==> src/rtl/dcache_pkg.sv <==
// Shared types for the data-cache memory arbiter: FSM states, the captured
// memory request, and the width of the store-starvation counter.
package dcache_pkg;

    localparam int STARVE_W = 8;

    typedef enum logic [1:0] {
        IDLE,
        REQ,
        RD_WAIT,
        FENCE
    } arb_state_e;

    typedef struct packed {
        logic        we;
        logic [31:0] addr;
        logic [31:0] wdata;
        logic [3:0]  wstrb;
    } mem_req_t;

endpackage

==> src/rtl/dcache_mem_arb.sv <==
// Arbitrates one memory bus between D$ read misses and write-buffer drains.
// Reads win for latency; stores win on RAW hazard, starvation or fence.
module dcache_mem_arb
    import dcache_pkg::*;
#(
    parameter int unsigned STARVE_MAX = 8
) (
    input  logic        clk,
    input  logic        rst,
    input  logic        rd_req_valid_i,
    input  logic [31:0] rd_req_addr_i,
    output logic        rd_req_ready_o,
    output logic        rd_resp_valid_o,
    output logic [31:0] rd_resp_data_o,
    input  logic        wb_valid_i,
    input  logic [31:0] wb_addr_i,
    input  logic [31:0] wb_wdata_i,
    input  logic [3:0]  wb_wstrb_i,
    output logic        wb_ready_o,
    input  logic        wb_empty_i,
    input  logic        wb_hazard_i,
    input  logic        fence_i,
    output logic        fence_done_o,
    output logic        mem_valid_o,
    output logic        mem_we_o,
    output logic [31:0] mem_addr_o,
    output logic [31:0] mem_wdata_o,
    output logic [3:0]  mem_wstrb_o,
    input  logic        mem_ready_i,
    input  logic        mem_rvalid_i,
    input  logic [31:0] mem_rdata_i
);

    localparam logic [STARVE_W-1:0] STARVE_LIM = STARVE_W'(STARVE_MAX);

    arb_state_e          state_q, state_d;
    mem_req_t            req_q, req_d;
    logic [STARVE_W-1:0] starve_q, starve_d;
    logic                fence_act_q, fence_act_d;   // a drain is in progress
    logic                fence_lock_q, fence_lock_d; // fence_i must drop before re-arming
    logic                grant_rd, grant_wb;
    logic                rd_ready_d, wb_ready_d, resp_valid_d, fence_done_d;

    always_comb begin
        // NOTE: every signal gets a default before the case so no path leaves it unassigned (no latches).
        state_d      = state_q;
        req_d        = req_q;
        starve_d     = starve_q;
        fence_act_d  = fence_act_q;
        fence_lock_d = fence_lock_q;
        grant_rd     = 1'b0;
        grant_wb     = 1'b0;
        rd_ready_d   = 1'b0;
        wb_ready_d   = 1'b0;
        resp_valid_d = 1'b0;
        fence_done_d = 1'b0;

        if (!fence_i && !fence_act_q) begin
            fence_lock_d = 1'b0;
        end

        unique case (state_q)
            IDLE: begin
                if (fence_i && !fence_lock_q) begin
                    state_d      = FENCE;
                    fence_act_d  = 1'b1;
                    fence_lock_d = 1'b1;
                end else if (rd_req_valid_i && !wb_hazard_i && (starve_q < STARVE_LIM)) begin
                    grant_rd = 1'b1;
                end else if (wb_valid_i) begin
                    grant_wb = 1'b1;
                end else if (rd_req_valid_i) begin
                    grant_rd = 1'b1;
                end
            end
            REQ: begin
                if (mem_ready_i) begin
                    if (!req_q.we)        state_d = RD_WAIT;
                    else if (fence_act_q) state_d = FENCE;
                    else                  state_d = IDLE;
                end
            end
            RD_WAIT: begin
                if (mem_rvalid_i) begin
                    resp_valid_d = 1'b1;
                    state_d      = IDLE;
                end
            end
            FENCE: begin
                if (wb_empty_i) begin
                    fence_done_d = 1'b1;
                    fence_act_d  = 1'b0;
                    state_d      = IDLE;
                end else if (wb_valid_i) begin
                    grant_wb = 1'b1;
                end
            end
            default: state_d = IDLE;
        endcase

        if (grant_rd) begin
            req_d      = '{we: 1'b0, addr: rd_req_addr_i, wdata: '0, wstrb: '0};
            rd_ready_d = 1'b1;
            state_d    = REQ;
            if (wb_valid_i) begin
                starve_d = (starve_q >= STARVE_LIM) ? STARVE_LIM : starve_q + 1'b1;
            end
        end
        if (grant_wb) begin
            req_d      = '{we: 1'b1, addr: wb_addr_i, wdata: wb_wdata_i, wstrb: wb_wstrb_i};
            wb_ready_d = 1'b1;
            state_d    = REQ;
            starve_d   = '0;
        end
    end

    // NOTE: sequential state uses non-blocking assignments so all registers update together.
    always_ff @(posedge clk or posedge rst) begin
        if (rst) begin
            state_q         <= IDLE;
            req_q           <= '0;
            starve_q        <= '0;
            fence_act_q     <= 1'b0;
            fence_lock_q    <= 1'b0;
            rd_req_ready_o  <= 1'b0;
            wb_ready_o      <= 1'b0;
            rd_resp_valid_o <= 1'b0;
            rd_resp_data_o  <= '0;
            fence_done_o    <= 1'b0;
        end else begin
            state_q         <= state_d;
            req_q           <= req_d;
            starve_q        <= starve_d;
            fence_act_q     <= fence_act_d;
            fence_lock_q    <= fence_lock_d;
            rd_req_ready_o  <= rd_ready_d;
            wb_ready_o      <= wb_ready_d;
            rd_resp_valid_o <= resp_valid_d;
            fence_done_o    <= fence_done_d;
            if (resp_valid_d) begin
                rd_resp_data_o <= mem_rdata_i;
            end
        end
    end

    // Memory fields come straight from the request register; valid follows state.
    assign mem_valid_o = (state_q == REQ);
    assign mem_we_o    = req_q.we;
    assign mem_addr_o  = req_q.addr;
    assign mem_wdata_o = req_q.wdata;
    assign mem_wstrb_o = req_q.we ? req_q.wstrb : 4'h0;

    // A hazard implies a buffered store exists; upstream must never break that.
    hazard_needs_store: assert property (@(posedge clk) disable iff (rst)
        !(rd_req_valid_i && wb_hazard_i && !wb_valid_i));

endmodule

==> config.mk <==
export PLATFORM = ihp-sg13g2
export DESIGN_NAME = dcache_mem_arb
export DESIGN_NICKNAME = d
export VERILOG_FILES = /design/src/rtl/dcache_pkg.sv /design/src/rtl/dcache_mem_arb.sv
export SDC_FILE = /design/constraint.sdc
export NUM_CORES = 1
export LEC_CHECK = 0
export BUFFER_PORTS_ARGS = -buffer_cell sg13g2_buf_2
export CAP_MARGIN = 20
export CORE_ASPECT_RATIO = 1.75
export CORE_UTILIZATION = 50
export CTS_BUF_LIST = sg13g2_buf_16
export DETAILED_ROUTE_END_ITERATION = 10
export HOLD_SLACK_MARGIN = 0.15
export PLACE_DENSITY = 0.82
export SYNTH_ARGS = -nofsm -noshare
export SYNTH_HDL_FRONTEND = slang
export SYNTH_SLANG_ARGS = --single-unit
export TNS_END_PERCENT = 30
==> constraint.sdc <==
create_clock -name clk -period 3.8 [get_ports clk]
set_input_delay 0.76 -clock clk [delete_from_list [all_inputs] [get_ports clk]]
set_output_delay 0.76 -clock clk [all_outputs]
set_load 0.005 [all_outputs]
==> results of run 1 <==
==> area by class of cell <==
class | count | area share
flip-flops and latches | 113 | 0.380
multi-input cells | 282 | 0.245
repair buffers | 313 | 0.187
clock buffers | 49 | 0.153
inverters | 78 | 0.0293
clock inverters | 15 | 0.00561
==> per-stage QoR <==
| stage | util | instance area [um^2] | cells |
|---|---|---|---|
| after floorplan | - | 10500 | 582 |
| after global placement | 0.595 | 12200 | 786 |
| after detailed placement | 0.595 | 12200 | 786 |
| after CTS | 0.707 | 14600 | 850 |
| after global routing | 0.707 | 14600 | 850 |
| final | 0.707 | 14600 | 850 |
==> final timing paths <==
kind                                        end  slack, ps       start  cells after the start
worst max-delay path            mem_wdata_o[10]       1420  wb_empty_i                      8
worst min-delay path               fence_done_o        300  state_q[1]                      1
worst max register to register  mem_wdata_o[10]       1610  state_q[1]                      8
worst min register to register     fence_done_o        300  state_q[1]                      1
max in group asynchronous       mem_wdata_o[14]       2250         rst                      5
min in group asynchronous          fence_done_o        810         rst                      2
==> worst reg2reg max path, stage by stage (launching register included) <==
cell	delay, ps
dfrbpq_1	200
buf_1	160
nand3b_1	230
o21ai_1	250
nand3b_1	490
buf_2	240
buf_2	140
buf_1	190
mux2_1	180
==> logic make-up (layout without fill, tap and decap cells) <==
logic type,after synthesis,in the layout,share of synthesized area
buffers and inverters,187,455,0.134
AND/OR/NAND/NOR,159,159,0.155
flip-flops,113,113,0.527
multiplexers,68,68,0.117
AO/OA/AOI/OAI,55,55,0.0667
==> Yosys cell counts <==
cell / instances
nor4_1: 32
and2_1: 72
mux2_1: 68
or3_1: 32
nor2b_1: 2
a22oi_1: 2
buf_16: 3
buf_2: 11
or4_1: 1
nand3_1: 2
o21ai_1: 11
a21o_1: 2
nand2_1: 3
buf_8: 2
or2_1: 1
nor2_2: 1
dfrbpq_1: 113
buf_1: 90
a221oi_1: 35
and3_1: 2
nor2_1: 5
nand2b_1: 1
inv_2: 1
nand3b_1: 2
nand4_1: 3
a21oi_1: 5
inv_1: 77
buf_4: 3
==> flip-flops by register name (all words and copies together) (netlist names), 2 cells and up <==
name,flops
mem_addr_o,32
mem_wdata_o,32
rd_resp_data_o,32
req_q,4
starve_q,4
state_q,2
==> power by group <==
| part | switching, mW | internal [mW] |
|---|---|---|
| combinational | 0.630 | 0.767 |
| sequential | 0.196 | 2.37 |
| clock | 0.592 | 1.88 |
==> metal layers <==
layer,global-route usage,share of wire,vias to the layer above
Metal1,-,-,2525
Metal2,0.281,0.55,2324
Metal3,0.155,0.43,99
Metal4,0.00226,0.022,0
Metal5,0,0,-
==> summary.md, run 1 <==
| Metric | Value |
|---|---|
| FMAX | 420 MHz |
| Cts repair resizes | 0 |
| RePlAce Congestion | 0.603 |
| Crit path max-delay family | simple AND/OR/NAND/NOR gates |
| WP buf/inv | 4 |
| DP Worst Slack | 1140 ps |
| # fillers | 893 |
| CP required | 3960 ps |
| Crit path DAT | 2540 ps |
| Synth area leaders | dfrbpq_1 (53%), mux2_1 (12%), and2_1 (6.2%) |
| Fin. Hold Viols | 0 |
| Setup TNS Final | 0 ps |
| Worst VDD drop | 6.94 mV |
| Boundary Pins | 247 |
| Slew margin rel. | 0.826 |
| Metal2 wire length | 13.8 mm |
| DRC | 0 |
| Synth Instances | 582 |
| # Post-CTS Setup Buffers | 0 |
| Leak | 521 nW |
| Max-fanout violation count | 1 |
| Routed wire length | 25.3 mm |
| FF+latch count, synth | 113 |
| Post-synthesis instance area | 10500 um^2 |
| Hold buffer count at cts | 0 |
| Synth warn | 1 |
| First-pass iteration count of the detailed router | 4 |
| Row cnt | 50 |
| Core Region | 20600 um^2 |
| Commonest non-fill, non-tap cell in the layout | buf_2 |
| Fraction of layout instances using a drive strength above 1 | 0.352 |
| Crit share post-route | 0.626 |
| Setup CP Type | in -> reg |
| Via count of the routed design | 4948 |
| Starting Density | 0.510 |
| Most frequent CP cell | buf_2 |
| Slowest CP cell | nand3b_1 |
| Gr ovfl total | 0 |
| Largest stage delay, worst path | 490 ps |
| CTS Buf Count | 49 |
| Final worst slack | 1420 ps |
| Clock tree sinks | 113 |
| Seq/Total Area, Yosys | 0.527 |
| Worst-skew pair later-pin latency | 280 ps |
| Synth cell types | 28 |
| Clk_skew | 6.66 ps |
| Port Buffer Count | 246 |
| DR vias/cell | 5.82 |
| Root Driver | buf_16 |
| Final setup fails | 0 |
| Final min period | 2380 ps |
| Antenna violations before repair | 0 |
| Overall Power | 6.43 mW |
| Commonest non-fill, non-tap cells in the layout | buf_2 (248), dfrbpq_1 (113), inv_1 (92), and2_1 (72), mux2_1 (68) |
| Die height | 227 um |
| Clk buf depth | 3 |
| First-pass GRT wire length | 38.8 mm |
| Critical Path Fanout Max | 8 |
| Number of global-route vias before repair | 5291 |
| Failing checks | max-fanout violations |
| Worst hold path type | reg -> reg |
| Metal3 WL | 10.9 mm |
| Iter 0 DRT Violations | 264 |
| Pwr Density | 442 nW/um^2 |
| Reg clk slew, reported paths | 20 ps |
| DPL Wire Length | 20.0 mm |
| Synthesized area per cell | 18.1 um^2 |
| Worst Setup End Kind | flip-flop |
| Max H-tree Level | 5 |
| Max-slew violation count | 0 |
| Pin count of the biggest net entering global routing | 17 |
| Share of the synthesized area in the top cell type | 0.527 |
| Status | complete, but fails checks |
| Layout area overhead | 38.5% |
| CTS tree | built |
| Gr usage total | 0.105 |
| Die Wd | 145 um |
| Total of max-cap violations | 0 |
| Worst Tran Pin Value | 437 ps |
| Area of the multi-input gates | 3560 um^2 |
| RSZ-0062 raised after global routing | no |
| # Taps | 0 |
| N_diodes | 0 |
| Storage cell area | 5540 um^2 |
| Worst-path cell chain | buf_2 -> nand3b_1 -> o21ai_1 -> nand3b_1 -> buf_2 -> buf_2 -> buf_1 -> mux2_1 |
| Startpoint Class | primary input |
| Layout Nets | 978 |
| Synth area leader | dfrbpq_1 |
| Net Count, Synth | 723 |
| Fin Hold WS | 300 ps |
| Metal4 routed WL | 560 um |
| WL/cell | 29.8 um |
| Die area | 32800 um^2 |
| Antenna-violating nets left | 0 |
No activity file was read; power rests on OpenSTA's default activity.
==> inputs of run 2 (changes only) <==
Clock period 3.8 ns to 2.2 ns, I/O delays scaled along.
==> run 2 against run 1 <==
  * The flow still finishes with violations (max-fanout violations)
  * Sequential power up 73%
  * Power up 73%
  * Worst hold slack better by 7.3 ps
  * Cell area up 0.55%
  * Non-clock buffer count up 11
  * Sequential share of layout area down 0.21 points
  * Via count up 0.99%
  * Wire length up 1.2%
  * Flip-flop and latch count unchanged
  * Final cell count up 1.3%
  * Global-route usage about the same
  * Critical path type is now reg -> reg
  * Highest routed layer is now Metal5
==> summary.md, run 2 (synthesis gave the netlist of run 1 again) <==
| Metric | Value |
|---|---|
| Die Wd | 145 um (unchanged) |
| Pwr Density | 760 nW/um^2 (+72%) |
| Root Driver | buf_16 |
| P_sw | 2.46 mW (+74%) |
| Worst hold path type | reg -> reg |
| Row cnt | 50 (unchanged) |
| Internal power | 8.66 mW (+73%) |
| Slowest CP cell | nand3b_1 |
| Startpoint Class | flip-flop |
| # Taps | 0 (unchanged) |
| Fraction of layout instances using a drive strength above 1 | 0.347 (-0.00449) |
| Failing checks | max-fanout violations |
| DPL Wire Length | 19.7 mm (-1.3%) |
| Leak | 521 nW (+0.16%) |
| Setup slack, reg-to-reg | 440 ps (-1170 ps) |
| CP required | 2350 ps (-1610 ps) |
| Worst VDD drop | 6.68 mV (-3.7%) |
| Crit path max-delay family | buffers and inverters |
| Crit path DAT | 1910 ps (-630 ps) |
| Routed wire length | 25.6 mm (+1.2%) |
| Commonest non-fill, non-tap cells in the layout | buf_2 (247), dfrbpq_1 (113), inv_1 (91), buf_1 (77), and2_1 (72) |
| Logic pwr share | 0.218 (about the same) |
| Clock network power share | 0.385 (about the same) |
| CTS Buf Count | 49 (unchanged) |
| FF-to-FF Start | state_q[1] |
| # fillers | 869 (-2.7%) |
| Reg clk slew, reported paths | 20 ps (about the same) |
| Slew margin rel. | 0.853 (+0.0271) |
| Max-slew violation count | 0 (unchanged) |
| RePlAce Congestion | 0.583 (-3.3%) |
| Clock tree sinks | 113 (unchanged) |
| Status | complete, but fails checks |
| First element of the critical path | state_q[1] |
| Iter 0 DRT Violations | 379 (+44%) |
| Core Region | 20600 um^2 (unchanged) |
| Via count of the routed design | 4997 (+0.99%) |
| Fin area | 14600 um^2 (+0.55%) |
| Antenna-violating nets left | 0 (unchanged) |
| CTS tree | built |
| N_diodes | 0 (unchanged) |
| Worst Setup End Kind | flip-flop |
| WP buf/inv | 4 (unchanged) |
| FMAX | 568 MHz |
| RSZ-0062 raised after global routing | no |
| Worst-path cell chain | buf_1 -> nand3b_1 -> o21ai_1 -> buf_1 -> buf_1 -> buf_1 -> a221oi_1 -> or3_1 |
| Die height | 227 um (unchanged) |
| Die area | 32800 um^2 (unchanged) |
| Final min period | 1760 ps |
| Placed cell area | 12300 um^2 (+0.65%) |
| Sw frac | 0.221 (+0.000652) |
| Min-Delay Path Depth | 1 (unchanged) |
| DRC | 0 (unchanged) |
| Cts repair resizes | 0 (unchanged) |
| Hold_sp | state_q[1] |
| Total of max-cap violations | 0 (unchanged) |
| WL/cell | 29.8 um (-0.11%) |
| Worst Tran Pin Value | 369 ps (-67.9 ps) |
| Critical R2R Capture | mem_addr_o[0] |
| Hold buffer count at cts | 0 (unchanged) |
| Setup TNS Final | 0 ps (unchanged) |
| Flop pwr share | 0.397 (-0.002) |
| Layout area overhead | 39.3% |
| DR vias/cell | 5.80 (-0.30%) |
| Port Buffer Count | 246 (unchanged) |
| Overall Power | 11.1 mW (+73%) |
| First-pass iteration count of the detailed router | 4 (unchanged) |
| Number of global-route vias before repair | 5384 (+1.8%) |
| Layout Nets | 989 (+1.1%) |
| Setup CP Type | reg -> reg |
| Fin. Hold Viols | 0 (unchanged) |
| Gr usage total | 0.106 (+0.000304) |
| Hold Crit Endpoint | fence_done_o |
| Worst-skew pair later-pin latency | 280 ps (about the same) |
| Pin count of the biggest net entering global routing | 17 (unchanged) |
| First-pass GRT wire length | 39.2 mm (+1.1%) |
| Clk buf depth | 3 (unchanged) |
| # Post-CTS Setup Buffers | 0 (unchanged) |
| Antenna violations before repair | 0 (unchanged) |
| Gr ovfl total | 0 (unchanged) |
| Clk_skew | 8.94 ps (+2.28 ps) |
| Boundary Pins | 247 (unchanged) |
| Final setup fails | 0 (unchanged) |
| Most frequent CP cell | buf_1 |
| Max H-tree Level | 5 (unchanged) |
| Crit share post-route | 0.800 |
| Commonest non-fill, non-tap cell in the layout | buf_2 |
| Largest stage delay, worst path | 230 ps (-260 ps) |
| Starting Density | 0.510 (unchanged) |
| Max-fanout violation count | 1 (unchanged) |
| Critical Path Fanout Max | 8 (unchanged) |
| Worst r2r path cells | 8 (unchanged) |
[run 2: cell types whose count changed in the layout (fill, tap and decap cells not counted), sizes merged]
cell,delta
buf,+11
[run 2: worst max-delay path by stage]
stage	endpoint	cells past startpoint
after floorplan	fence_act_q	1
after global placement	mem_addr_o[4]	8
after detailed placement	mem_addr_o[0]	8
after CTS	mem_addr_o[0]	8
after global routing	mem_addr_o[0]	8
final	mem_addr_o[0]	8
[run 2: metal layers]
layer   part of all wire  global-route usage  wire, um  up-vias
Metal4             0.018                   0       449        2
Metal2              0.55               0.283     14200     2336
Metal5           0.00012                   0         3        -
Metal1                 -                   -         -     2546
Metal3              0.43               0.156     11000      113
[run 2: through the flow]
step / hold WS (ps) / setup WS, ps / util / std cells
after floorplan: 278 / 562 / - / 582
after global placement: 297 / 440 / 0.599 / 797
after detailed placement: 300 / 334 / 0.599 / 797
after CTS: 300 / 488 / 0.710 / 861
after global routing: 315 / 240 / 0.710 / 861
final: 307 / 441 / 0.710 / 861
[run 2: power groups by stage]
stage / sequential, mW / clock [mW] / combinational, mW
after detailed placement: 4.42 / 0 / 2.39
final: 4.42 / 4.28 / 2.42
after global placement: 4.40 / 0 / 2.31
after floorplan: 4.32 / 0 / 1.63
after CTS: 4.43 / 4.29 / 2.44
after global routing: 4.49 / 4.41 / 2.65
[run 2: final cells by class]
type / instances / area (um^2) / area share
clock buffer: 49 / 2220 / 0.152
timing repair buffer: 324 / 2800 / 0.191
inverter: 78 / 428 / 0.0293
sequential: 113 / 5540 / 0.378
clock inverter: 15 / 81.6 / 0.00558
multi-input combinational: 282 / 3560 / 0.244
==> inputs of run 3 (changes only) <==
Settings changed: CORE_UTILIZATION 50 to 45, PLACE_DENSITY 0.82 to 0.78.
Clock period 2.2 ns to 1.6 ns, I/O delays scaled along.
==> run 3 against run 2 <==
  * The flow still finishes with violations (max-fanout violations)
  * Critical path depth fell by 1
  * First-iteration DRC count fell by 42%
  * Final cell count grew 1.2%
  * Clock skew rose by 0.75 ps
  * Sequential share of layout area shrank 0.41 points
  * Flip-flop and latch count stayed put
  * Worst hold slack worse by 80 ps
  * Die area increased by 8.9%
  * Via count decreased by 2.6%
  * Utilization decreased by 7.0 points
  * Highest routed layer is now Metal4
==> summary.md, run 3 (synthesis gave the netlist of run 1 again) <==
| Metric | Value |
|---|---|
| Setup CP Type | reg -> reg |
| Metal3 WL | 11.5 mm (+4.9%) |
| Total of max-cap violations | 0 (unchanged) |
| Flop pwr share | 0.393 (-0.004) |
| Clk_skew | 9.69 ps (+0.746 ps) |
| Max-slew violation count | 0 (unchanged) |
| Reg clk slew, reported paths | 20 ps (about the same) |
| Metal4 routed WL | 397 um (-12%) |
| First-pass GRT wire length | 38.6 mm (-1.5%) |
| Setup TNS Final | 0 ps (unchanged) |
| Clk buf depth | 3 (unchanged) |
| Crit share post-route | 0.839 (+0.0392) |
| Worst hold path type | in -> reg |
| Crit path DAT | 1500 ps (-410 ps) |
| Fin. Hold Viols | 0 (unchanged) |
| Boundary Pins | 247 (unchanged) |
| Post-Layout Cell Count | 871 (+1.2%) |
| # fillers | 1100 (+27%) |
| Number of global-route vias before repair | 5183 (-3.7%) |
| First-pass iteration count of the detailed router | 4 (unchanged) |
| Fraction of layout instances using a drive strength above 1 | 0.355 (+0.00749) |
| Slew margin rel. | 0.897 (+0.0443) |
| Min-Delay Path Depth | 2 (+1) |
| Layout Nets | 999 (+1.0%) |
| Port Buffer Count | 246 (unchanged) |
| Status | complete, but fails checks |
| Cts repair resizes | 0 (unchanged) |
| Leak | 660 nW (+27%) |
| Die area | 35700 um^2 (+8.9%) |
| Die Wd | 151 um (+4.1%) |
| Worst r2r path cells | 7 (-1) |
| CP required | 1760 ps (-590 ps) |
| Pwr Density | 1040 nW/um^2 (+37%) |
| Worst Setup End Kind | flip-flop |
| Iter 0 DRT Violations | 218 (-42%) |
| Final setup fails | 0 (unchanged) |
| Gr ovfl total | 0 (unchanged) |
| Pin count of the biggest net entering global routing | 17 (unchanged) |
| Sw frac | 0.220 (-0.00166) |
| FMAX | 745 MHz (+31%) |
| # Taps | 0 (unchanged) |
| Root Driver | buf_16 |
| DRC | 0 (unchanged) |
| Max Used Layer | Metal4 |
| Failing checks | max-fanout violations |
| CTS Buf Count | 49 (unchanged) |
| Antenna-violating nets left | 0 (unchanged) |
| Logic pwr share | 0.224 (+0.006) |
| Worst Tran Pin Value | 258 ps (-111 ps) |
| Commonest non-fill, non-tap cell in the layout | buf_2 |
| CTS tree | built |
| Starting Density | 0.455 (-0.0549) |
| Routed wire length | 25.8 mm (+0.77%) |
| N_diodes | 0 (unchanged) |
| RSZ-0062 raised after global routing | no |
| Commonest non-fill, non-tap cells in the layout | buf_2 (249), dfrbpq_1 (113), inv_1 (91), buf_1 (77), and2_1 (72) |
| RePlAce Congestion | 0.564 (-3.3%) |
| Critical Path Fanout Max | 8 (unchanged) |
| Inst Count DP | 807 (+1.3%) |
| Antenna violations before repair | 0 (unchanged) |
| DPL Wire Length | 19.6 mm (-0.74%) |
| # Post-CTS Setup Buffers | 0 (unchanged) |
| Row cnt | 53 (+6.0%) |
| Worst-skew pair later-pin latency | 280 ps (about the same) |
| Final min period | 1340 ps (-417 ps) |
| Gr usage total | 0.0975 (-0.00816) |
| DR vias/cell | 5.59 (-3.7%) |
| Clock tree sinks | 113 (unchanged) |
| Metal2 wire length | 13.9 mm (-2.0%) |
| Via count of the routed design | 4866 (-2.6%) |
| Core Region | 23100 um^2 (+12%) |
| Layout area overhead | 40.8% |
| Hold buffer count at cts | 0 (unchanged) |
| Worst VDD drop | 9.49 mV (+42%) |
| Internal power | 12.0 mW (+39%) |
| Die height | 237 um (+4.6%) |
| Startpoint Class | flip-flop |
| WL/cell | 29.6 um (-0.39%) |
| Max H-tree Level | 5 (unchanged) |
| P_sw | 3.38 mW (+37%) |
| Clock network power share | 0.383 (-0.002) |
| Max-fanout violation count | 1 (unchanged) |
==> run 3: cell types whose count changed in the layout (fill, tap and decap cells not counted) <==
cell | before | now
buf_4 | 0 | 5
buf_8 | 0 | 3
buf_2 | 247 | 249
==> run 3: final cells by class <==
| class | instances | area (um^2) | share of cell area |
|---|---|---|---|
| flip-flops and latches | 113 | 5540 | 0.374 |
| multi-input cells | 282 | 3560 | 0.241 |
| inverters | 78 | 428 | 0.0289 |
| clock buffers | 49 | 2220 | 0.150 |
| clock inverters | 15 | 81.6 | 0.00552 |
| repair buffers | 334 | 2960 | 0.200 |
==> run 3: power by group through the flow <==
stage	logic, mW	clock network [mW]	registers [mW]
final	3.44	5.89	6.05
after global routing	3.79	6.09	6.16
after CTS	3.49	5.92	6.06
after detailed placement	3.41	0	6.06
after global placement	3.36	0	6.03
after floorplan	2.24	0	5.94
==> run 3: final timing paths <==
path                                   from                 end  slack (ps)
worst max-delay path             state_q[1]     mem_wdata_o[23]         260
worst max register to register   state_q[1]     mem_wdata_o[23]         260
worst min-delay path             wb_empty_i        fence_done_o         230
worst min register to register  starve_q[1]         starve_q[1]         310
max in group asynchronous               rst      mem_addr_o[27]         800
min in group asynchronous               rst  rd_resp_data_o[23]         290
==> run 3: metal layers <==
layer,vias to the layer above,global-route usage
Metal2,2205,0.252
Metal5,-,0
Metal1,2578,-
Metal3,83,0.148
Metal4,0,0
==> run 3: through the flow <==
stage / utilization / total power [mW] / setup slack (ps) / hold slack [ps] / area [um^2]
global placement: 0.541 / 9.40 / 140 / 292 / 12500
CTS: 0.641 / 15.5 / 255 / 198 / 14800
global route: 0.641 / 16.0 / 116 / 196 / 14800
finish: 0.641 / 15.4 / 258 / 227 / 14800
detailed placement: 0.541 / 9.47 / 110 / 298 / 12500
floorplan: - / 8.17 / 82.0 / 278 / 10500
==> run 3: worst max-delay path, stage by stage, from the launching register on <==
cell and delay [ps]:
dfrbpq_1 220, buf_1 120, nor2_1 120, nand4_1 180, buf_1 190, buf_1 170
and2_1 110, mux2_1 120
